`src/rtl/dest_reg_scoreboard_if.sv`:
```
`default_nettype none
// ============================================================================
//  Module      : dest_reg_scoreboard_if
//  Description : Decode/write-back bundle between the pipeline and the
//                destination-register scoreboard.
//  Revision    : 1.0 - initial release
// ============================================================================
interface dest_reg_scoreboard_if;
    logic        flush;
    logic        issue_valid;
    logic        issue_wr;
    logic [4:0]  issue_rd;
    logic [4:0]  issue_rs;
    logic        issue_rs_use;
    logic [4:0]  issue_rt;
    logic        issue_rt_use;
    logic        wb_valid;
    logic [4:0]  wb_rd;
    logic        stall;
    logic [31:0] busy_mask;
    logic        sb_error;

    modport master (
        output flush, issue_valid, issue_wr, issue_rd, issue_rs, issue_rs_use,
               issue_rt, issue_rt_use, wb_valid, wb_rd,
        input  stall, busy_mask, sb_error
    );

    modport slave (
        input  flush, issue_valid, issue_wr, issue_rd, issue_rs, issue_rs_use,
               issue_rt, issue_rt_use, wb_valid, wb_rd,
        output stall, busy_mask, sb_error
    );
endinterface
`default_nettype wire

```
`src/rtl/dest_reg_scoreboard.sv`:
```
`default_nettype none
// ============================================================================
//  Module      : dest_reg_scoreboard
//  Description : Per-register in-flight write counters; stalls decode on
//                RAW / destination-saturation hazards. Optional same-cycle
//                write-back release via SCOREBOARD_WB_BYPASS_EN.
//  Revision    : 1.0 - initial release
// ============================================================================
module dest_reg_scoreboard #(
    parameter int MAX_PENDING = 4,
    parameter int CNT_W       = 3
) (
    input  wire logic             clk,
    input  wire logic             rst,
    dest_reg_scoreboard_if.slave  sb
);

    localparam int               c_nregs = 32;
    localparam logic [CNT_W-1:0] c_max   = CNT_W'(MAX_PENDING);
    localparam logic [CNT_W-1:0] c_one   = CNT_W'(1);
    localparam logic [CNT_W-1:0] c_zero  = '0;

    logic [c_nregs-1:0][CNT_W-1:0] r_count;
    logic [c_nregs-1:0][CNT_W-1:0] w_count_nxt;
    logic [c_nregs-1:0]            r_busy_mask;
    logic [c_nregs-1:0]            w_busy_nxt;
    logic                          r_sb_error;

    logic [CNT_W-1:0] w_rs_cnt;
    logic [CNT_W-1:0] w_rt_cnt;
    logic [CNT_W-1:0] w_rd_cnt;
    logic [CNT_W-1:0] w_wb_cnt;
    logic             w_rs_nz;
    logic             w_rt_nz;
    logic             w_rd_nz;
    logic             w_wb_nz;
    logic             w_rs_byp;
    logic             w_rt_byp;
    logic             w_rd_byp;
    logic             w_rs_haz;
    logic             w_rt_haz;
    logic             w_rd_haz;
    logic             w_stall;
    logic             w_accept;
    logic             w_retire;
    logic             w_underflow;

    assign w_rs_cnt = r_count[sb.issue_rs];
    assign w_rt_cnt = r_count[sb.issue_rt];
    assign w_rd_cnt = r_count[sb.issue_rd];
    assign w_wb_cnt = r_count[sb.wb_rd];

    assign w_rs_nz = (sb.issue_rs != 5'd0);
    assign w_rt_nz = (sb.issue_rt != 5'd0);
    assign w_rd_nz = (sb.issue_rd != 5'd0);
    assign w_wb_nz = (sb.wb_rd    != 5'd0);

`ifdef SCOREBOARD_WB_BYPASS_EN
    // Last outstanding write retiring now: register file forwards it this cycle.
    assign w_rs_byp = sb.wb_valid && (sb.wb_rd == sb.issue_rs) && (w_rs_cnt == c_one);
    assign w_rt_byp = sb.wb_valid && (sb.wb_rd == sb.issue_rt) && (w_rt_cnt == c_one);
    assign w_rd_byp = sb.wb_valid && (sb.wb_rd == sb.issue_rd);
`else
    assign w_rs_byp = 1'b0;
    assign w_rt_byp = 1'b0;
    assign w_rd_byp = 1'b0;
`endif

    assign w_rs_haz = sb.issue_rs_use && w_rs_nz && (w_rs_cnt != c_zero) && !w_rs_byp;
    assign w_rt_haz = sb.issue_rt_use && w_rt_nz && (w_rt_cnt != c_zero) && !w_rt_byp;
    assign w_rd_haz = sb.issue_wr && w_rd_nz && (w_rd_cnt == c_max) && !w_rd_byp;

    assign w_stall     = sb.issue_valid && (w_rs_haz || w_rt_haz || w_rd_haz);
    assign w_accept    = sb.issue_valid && !w_stall && sb.issue_wr && w_rd_nz;
    assign w_retire    = sb.wb_valid && w_wb_nz;
    assign w_underflow = w_retire && (w_wb_cnt == c_zero);

    for (genvar gi = 0; gi < c_nregs; gi++) begin : g_reg
        if (gi == 0) begin : g_zero
            assign w_count_nxt[gi] = c_zero;
        end else begin : g_live
            logic w_inc;
            logic w_dec;
            assign w_inc = w_accept && (sb.issue_rd == 5'(gi));
            assign w_dec = w_retire && (sb.wb_rd == 5'(gi));
            // Coincident accept and retire cancel; an empty counter never wraps.
            assign w_count_nxt[gi] =
                (w_inc && !w_dec)                           ? r_count[gi] + c_one :
                (w_dec && !w_inc && r_count[gi] != c_zero)  ? r_count[gi] - c_one :
                                                              r_count[gi];
        end
        assign w_busy_nxt[gi] = (w_count_nxt[gi] != c_zero);
    end

    always_ff @(posedge clk) begin
        if (rst) begin
            r_count     <= '0;
            r_busy_mask <= '0;
            r_sb_error  <= 1'b0;
        end else if (sb.flush) begin
            r_count     <= '0;
            r_busy_mask <= '0;
        end else begin
            r_count     <= w_count_nxt;
            r_busy_mask <= w_busy_nxt;
            if (w_underflow) begin
                r_sb_error <= 1'b1;
            end
        end
    end

    assign sb.stall     = w_stall;
    assign sb.busy_mask = r_busy_mask;
    assign sb.sb_error  = r_sb_error;

endmodule
`default_nettype wire

```
`src/flat_wrapper.sv`:
```
// flat-port wrapper written by rule: the top's interface ports become plain ports
module dest_reg_scoreboard_flat 
#(
    parameter int MAX_PENDING = 4,
    parameter int CNT_W       = 3
)
  (clk, rst, sb_flush, sb_issue_valid, sb_issue_wr, sb_issue_rd, sb_issue_rs, sb_issue_rs_use, sb_issue_rt, sb_issue_rt_use, sb_wb_valid, sb_wb_rd, sb_stall, sb_busy_mask, sb_sb_error);
  dest_reg_scoreboard_if sb_i ();
  input  wire logic clk;
  input  wire logic rst;
  input wire logic [$bits(sb_i.flush)-1:0] sb_flush;
  input wire logic [$bits(sb_i.issue_valid)-1:0] sb_issue_valid;
  input wire logic [$bits(sb_i.issue_wr)-1:0] sb_issue_wr;
  input wire logic [$bits(sb_i.issue_rd)-1:0] sb_issue_rd;
  input wire logic [$bits(sb_i.issue_rs)-1:0] sb_issue_rs;
  input wire logic [$bits(sb_i.issue_rs_use)-1:0] sb_issue_rs_use;
  input wire logic [$bits(sb_i.issue_rt)-1:0] sb_issue_rt;
  input wire logic [$bits(sb_i.issue_rt_use)-1:0] sb_issue_rt_use;
  input wire logic [$bits(sb_i.wb_valid)-1:0] sb_wb_valid;
  input wire logic [$bits(sb_i.wb_rd)-1:0] sb_wb_rd;
  output wire logic [$bits(sb_i.stall)-1:0] sb_stall;
  output wire logic [$bits(sb_i.busy_mask)-1:0] sb_busy_mask;
  output wire logic [$bits(sb_i.sb_error)-1:0] sb_sb_error;
  assign sb_i.flush = sb_flush;
  assign sb_i.issue_valid = sb_issue_valid;
  assign sb_i.issue_wr = sb_issue_wr;
  assign sb_i.issue_rd = sb_issue_rd;
  assign sb_i.issue_rs = sb_issue_rs;
  assign sb_i.issue_rs_use = sb_issue_rs_use;
  assign sb_i.issue_rt = sb_issue_rt;
  assign sb_i.issue_rt_use = sb_issue_rt_use;
  assign sb_i.wb_valid = sb_wb_valid;
  assign sb_i.wb_rd = sb_wb_rd;
  assign sb_stall = sb_i.stall;
  assign sb_busy_mask = sb_i.busy_mask;
  assign sb_sb_error = sb_i.sb_error;
  dest_reg_scoreboard #(.MAX_PENDING(MAX_PENDING), .CNT_W(CNT_W)) u_core (.clk(clk), .rst(rst), .sb(sb_i));
endmodule
```
`config.mk`:
```
export PLATFORM = ihp-sg13g2
export DESIGN_NAME = dest_reg_scoreboard_flat
export DESIGN_NICKNAME = d
export VERILOG_FILES = /design/src/rtl/dest_reg_scoreboard_if.sv /design/src/rtl/dest_reg_scoreboard.sv /design/src/flat_wrapper.sv
export SDC_FILE = /design/constraint.sdc
export NUM_CORES = 1
export LEC_CHECK = 0
export BUFFER_PORTS_ARGS = -buffer_cell sg13g2_buf_2
export CORE_MARGIN = 20
export CORE_UTILIZATION = 63
export DETAILED_ROUTE_END_ITERATION = 8
export PLACE_DENSITY = 0.91
export SLEW_MARGIN = 20
export SYNTH_ARGS = -nofsm -noshare
export SYNTH_HDL_FRONTEND = slang
export SYNTH_SLANG_ARGS = --single-unit
```
`constraint.sdc`:
```
create_clock -name clk -period 2.5 [get_ports clk]
set_input_delay 0.375 -clock clk [delete_from_list [all_inputs] [get_ports clk]]
set_output_delay 0.375 -clock clk [all_outputs]
set_load 0.05 [all_outputs]
```
# [Yosys cells after proc, flatten, opt, wreduce, memory -nomap -nowiden]
# Index checks and enable logic that the tools add are counted.
# W data, S select, Z words.
[totals] input_bits=28 elab_cells=537 output_inout_bits=34 ff_bits=128
[op_classes] bitwise=1 eq_ne=63 n_reduce_logical=303 add_sub_neg=62 order_cmp=4 n_mux=70
[op_table] op="$mux W3" count=66
[op_table] op="$reduce_bool A3 Y1" count=64
[op_table] op="$logic_and A1 B1 Y1" count=167
[op_table] op="$eq A5 B5 Y1 const B" count=32
[op_table] op="$add A3 B1 Y3 const B" count=31
[op_table] op="$sub A3 B1 Y3 const B" count=31
[op_table] op="$eq A5 B4 Y1 const B" count=16
[op_table] op="$logic_not A1 Y1" count=63
[op_table] op="$bmux W3 S5" count=4
[op_table] op="$eq A5 B3 Y1 const B" count=8
[op_table] op="$lt A5 B6 Y1 const B" count=4
[op_table] op="$eq A5 B2 Y1 const B" count=4
[op_table] op="$reduce_bool A5 Y1" count=4
[op_table] op="$eq A5 B1 Y1 const B" count=2
[op_table] op="$eq A3 B3 Y1 const B" count=1
[op_table] op="$logic_not A3 Y1" count=1
[op_table] op="$logic_or A1 B1 Y1" count=2
[op_table] op="$reduce_and A2 Y1" count=1
[op_table] op="$reduce_or A2 Y1" count=1
[op_table] op="$not A1 Y1" count=1

# [Longest topological paths before layout]
[depth] ltp_word=18 ltp_mapped=15 mapped_depth_nobuf=10

# [Worst setup path before layout]
# OpenSTA, ideal clock, no wires.
[synth_timing] path_type="input-to-reg" start="in sb_issue_rd[0]" end="reg u_core.r_count[74] in the netlist's numbering" path_stages=15 path_buffers=5 arrival_time_ps=1897 slack_ps=480 t_required_ps=2378 path_cell_list="buf_8 > nand2b_2 > buf_8 > nor3_2 > a22oi_1 > and4_1 > nand4_1 > nor2b_2 > buf_8 > and2_2 > buf_8 > buf_8 > nand4_1 > a221oi_1 > nor2b_1"
[synth_via] elab_chain_len=16 elab_cells_between_ends=20 classes_between="2 x eq/ne; 4 x mux; 14 x reduce/logical"
[synth_lines] element="from (decl)" line="flat_wrapper.sv:14" rtl="input wire logic [$bits(sb_i.issue_rd)-1:0] sb_issue_rd;"
[synth_lines] element="$bmux W3 S5" line="dest_reg_scoreboard.sv:50" rtl="assign w_rd_cnt = r_count[sb.issue_rd];"
[synth_lines] element="$mux W3 (not written as such)" line="dest_reg_scoreboard.sv:50"
[synth_lines] element="$eq A3 B3 Y1" line="dest_reg_scoreboard.sv:71" rtl="assign w_rd_haz = sb.issue_wr && w_rd_nz && (w_rd_cnt == c_max) && !w_rd_byp;"
[synth_lines] element="$logic_and A1 B1 Y1" line="dest_reg_scoreboard.sv:71"
[synth_lines] element="$logic_or A1 B1 Y1" line="dest_reg_scoreboard.sv:73" rtl="assign w_stall = sb.issue_valid && (w_rs_haz || w_rt_haz || w_rd_haz);"
[synth_lines] element="$logic_and A1 B1 Y1" line="dest_reg_scoreboard.sv:73"
[synth_lines] element="$logic_not A1 Y1" line="dest_reg_scoreboard.sv:74" rtl="assign w_accept = sb.issue_valid && !w_stall && sb.issue_wr && w_rd_nz;"
[synth_lines] element="$logic_and A1 B1 Y1 (3 in a row)" line="dest_reg_scoreboard.sv:74"
[synth_lines] element="$logic_and A1 B1 Y1 (*)" line="dest_reg_scoreboard.sv:84" rtl="assign w_inc = w_accept && (sb.issue_rd == 5'(gi));"
[synth_lines] element="$logic_not A1 Y1" line="dest_reg_scoreboard.sv:89" rtl="(w_dec && !w_inc && r_count[gi] != c_zero) ? r_count[gi] - c_one :"
[synth_lines] element="$logic_and A1 B1 Y1 (2 in a row)" line="dest_reg_scoreboard.sv:89"
[synth_lines] element="$mux W3" line="dest_reg_scoreboard.sv:89"
[synth_lines] element="$mux W3 (*)" line="dest_reg_scoreboard.sv:88" rtl="(w_inc && !w_dec) ? r_count[gi] + c_one :"
[synth_lines] element="to (signal assigned)" line="dest_reg_scoreboard.sv:104" rtl="r_count <= w_count_nxt;"
[synth_lines] element="to (decl)" line="dest_reg_scoreboard.sv:23" rtl="logic [c_nregs-1:0][CNT_W-1:0] r_count;"
# Every way passes the cells marked *; elsewhere a longest branch is shown, timed or not. The select of a mux whose other input is x is not followed.
# A chain may end at the register's enable or synchronous reset.

# [Final worst setup path]
[layout_timing] start="in sb_issue_rd[1]" end="out sb_stall"
[layout_via] elab_chain_len=6 elab_cells_between_ends=8 classes_between="1 x eq/ne; 2 x mux; 5 x reduce/logical"
[layout_lines] element="$bmux W3 S5" line="dest_reg_scoreboard.sv:50"
[layout_lines] element="$mux W3 (not written as such)" line="dest_reg_scoreboard.sv:50"
[layout_lines] element="$eq A3 B3 Y1" line="dest_reg_scoreboard.sv:71"
[layout_lines] element="$logic_and A1 B1 Y1 (*)" line="dest_reg_scoreboard.sv:71"
[layout_lines] element="$logic_or A1 B1 Y1 (*)" line="dest_reg_scoreboard.sv:73"
[layout_lines] element="$logic_and A1 B1 Y1 (*)" line="dest_reg_scoreboard.sv:73"
[layout_lines] element="to (decl)" line="flat_wrapper.sv:21" rtl="output wire logic [$bits(sb_i.stall)-1:0] sb_stall;"
# Marks and branches as above.

==> results.txt <==
synthesized cell area: 0.0185 sq mm
global-route wire length before repair: 64600 microns
Core ar.: 0.0285 sq mm
most common cell in the netlist: nor2_1
wire per inst: 26.8 microns
Vias: 10512
maximum VDD drop: 9.40 mV
setup_tns: 0 ps
critical path launch point type: input pin
Cells after DPL: 1493
sequential fraction of the synthesis area: 33.0%
CP max stage delay: 190 ps
Root Driver: buf_8
wl on Metal2: 20000 microns
CP Capture Type: primary output
final hold slack: 141 ps
Worst R2R Start: u_core.r_count[87]
Crit Path Class: input pin to primary output
fmax: 0.438 GHz
Post-Layout Cell Count: 1549
Max-cap violations: 0
worst hold path endpoint: u_core.sb.sb_error
clock buffer depth: 3
worst min path class: input pin to flip-flop
fin nets: 1576
multi-input logic area: 0.0106 sq mm
area leader, netlist: dfrbpq_1
I/O Pins: 62
tap cells: 0
Die Ht: 212 microns
clk slew on worst S/H paths: 30 ps
Commonest cells post-synth: nor2_1 (138), nand2_1 (131), dfrbpq_1 (125)
critical-path cell list: buf_2 -> nand2b_1 -> buf_1 -> nor2_1 -> a22oi_1 -> and4_1 -> nand4_1 -> buf_1 -> and2_1 -> a21oi_2 -> buf_4
number of synthesis warnings: 1
Max stage delay cell, worst path: buf_1
Reg2Reg Depth: 12
fraction of layout cells with a size suffix above 1: 10.1%
DRT iter0 DRCs: 934
wire length on Metal4: 3980 microns
Layout fillers: 1322
Cell variety after synth: 41
final period utilization: 91.3%
FF-to-FF setup slack: 220 ps
WHS Path Cells: 2
worst r2r dst: u_core.r_count[20]
Main synth FF type: dfrbpq_1
top-area cell type share of the netlist area: 33.0%
die width: 212 microns
clk_skew: 27.3 ps
crit-path leading delay family: simple AND/OR/NAND/NOR gates
Mapped Cells: 1369
Final ANT Viol Nets: 0
largest net degree at the start of global routing: 17
CP Max Fanout: 8
DIE AREA: 0.0448 sq mm
# hold bufs at CTS: 0
CTS tree: built
DRC Markers: 0
HP Start: rst
hpwl dp: 32100 microns
Metal3 WL post-DR: 17500 microns
Avg Cell Area, Syn: 13.5 sq um
RSZ-0062 raised after global routing: no
top cells by area, synth: dfrbpq_1 (33%), a21oi_1 (5.8%), nor2_1 (5.4%), nand2_1 (5.1%), o21ai_1 (4.6%)
WP buf/inv: 4
P&R area growth vs syn: 12.2%
Placement Setup Slack: 92.2 ps
Initial Utilization: 65.1%
Reg area: 0.00613 sq mm
GRT overflow: 0
Rel. slew slack: 75.8%
cts bufs inserted: 49
Data required, critical path: 2120 ps
failing checks: fanout limit
Core Rows: 44
Most Frequent Cell on Critical Path: buf_1
H-tree levels: 5
TritonRoute pass-1 iters: 5
status: complete, but fails checks
Worst-Skew Late Latency: 380 ps
final setup violation count: 0
Worst-Margin Slew: 607 ps
PortBufs: 60
Final Hold Viols: 0
Synth Register Bits: 125
post-route minimum period: 2280 ps
antenna cell count: 0
max-fanout violation count: 1
Overall Global Routing Usage: 12.2%
post-route setup slack: 218 ps
P_leak: 603 nW
vias in the first global route: 9798
top layer in use: Metal5
final core utilization: 73.0%
via density per instance: 6.79
GP Congestion: 0.538
antenna violations before repair: 0
critical path data arrival time: 1910 ps
PwrDens: 273 mW/mm^2
clock net sink count: 125
final WL: 41600 microns
fin. max-slew vios: 0
power breakdown:
group	switching, mW	internal (mW)	total (mW)
Sequential	0.00149	2.72	2.72
Clock	0.756	1.90	2.65
Combinational	0.204	0.111	0.315
Total	0.962	4.72	5.69
per-layer routing:
| metal | global-route usage [%] | up-vias |
|---|---|---|
| Metal5 | 0 | - |
| Metal4 | 0.881 | 14 |
| Metal3 | 18.2 | 655 |
| Metal2 | 31.2 | 4768 |
| Metal1 | - | 5075 |
flip-flops by register name (all words and copies together) (netlist names):
name,count
u_core.r_count,93
u_core.sb.busy_mask,31
u_core.sb.sb_error,1
logic make-up after synthesis:
| kind of cell | synth area share [%] |
|---|---|
| and+or+nand+nor | 32.2 |
| AOI/OAI and AO/OA | 16.3 |
| buffers and inverters | 10.1 |
| DFF | 33.0 |
| muxes | 7.23 |
| xor gates and xnor gates | 1.02 |
| other | 0.0783 |
final cells by class:
type | count | share of cell area, %
inverters | 64 | 1.68
repair buffers | 163 | 6.44
clock buffers | 49 | 7.23
tie cells | 126 | 4.40
flip-flops and latches | 125 | 29.5
clock inverters | 3 | 0.0785
multi-input cells | 1019 | 50.7
what timing repair did:
action / 4_1_cts / 5_1_grt
resized for setup: 0 / 12
setup buffers: 0 / 4
setup endpoints to repair: 0 / 15
worst max-delay path by stage:
stage	from	cells after the start	endpoint	slack [ps]
after global routing	u_core.r_count[87]	13	u_core.sb.busy_mask[27]	9
after detailed placement	sb_issue_rd[0]	13	u_core.r_count[20]	90
after global placement	sb_issue_rd[1]	14	u_core.r_count[22]	130
after floorplan	sb_issue_rd[0]	15	u_core.r_count[74]	480
after CTS	u_core.r_count[64]	9	sb_stall	100
final	sb_issue_rd[1]	11	sb_stall	220
stage by stage:
step / power (mW) / instance area [sq um]
final: 5.69 / 20800
after global routing: 5.84 / 20800
after CTS: 5.69 / 20700
after detailed placement: 3.03 / 19200
after global placement: 3.03 / 19200
after floorplan: 2.96 / 19400
placed cells by master, fill, tap and decap left out, drive strengths merged, types with 37 or more instances in the layout:
cell and n:
a21o 37, a21oi 118, buf 212, dfrbpq 125
inv 67, nand2 134, nand2b 48, nand3 53
nor2 143, nor2b 37, nor3 79, o21ai 94
tiehi 125
(Power assumes the default switching activity.)
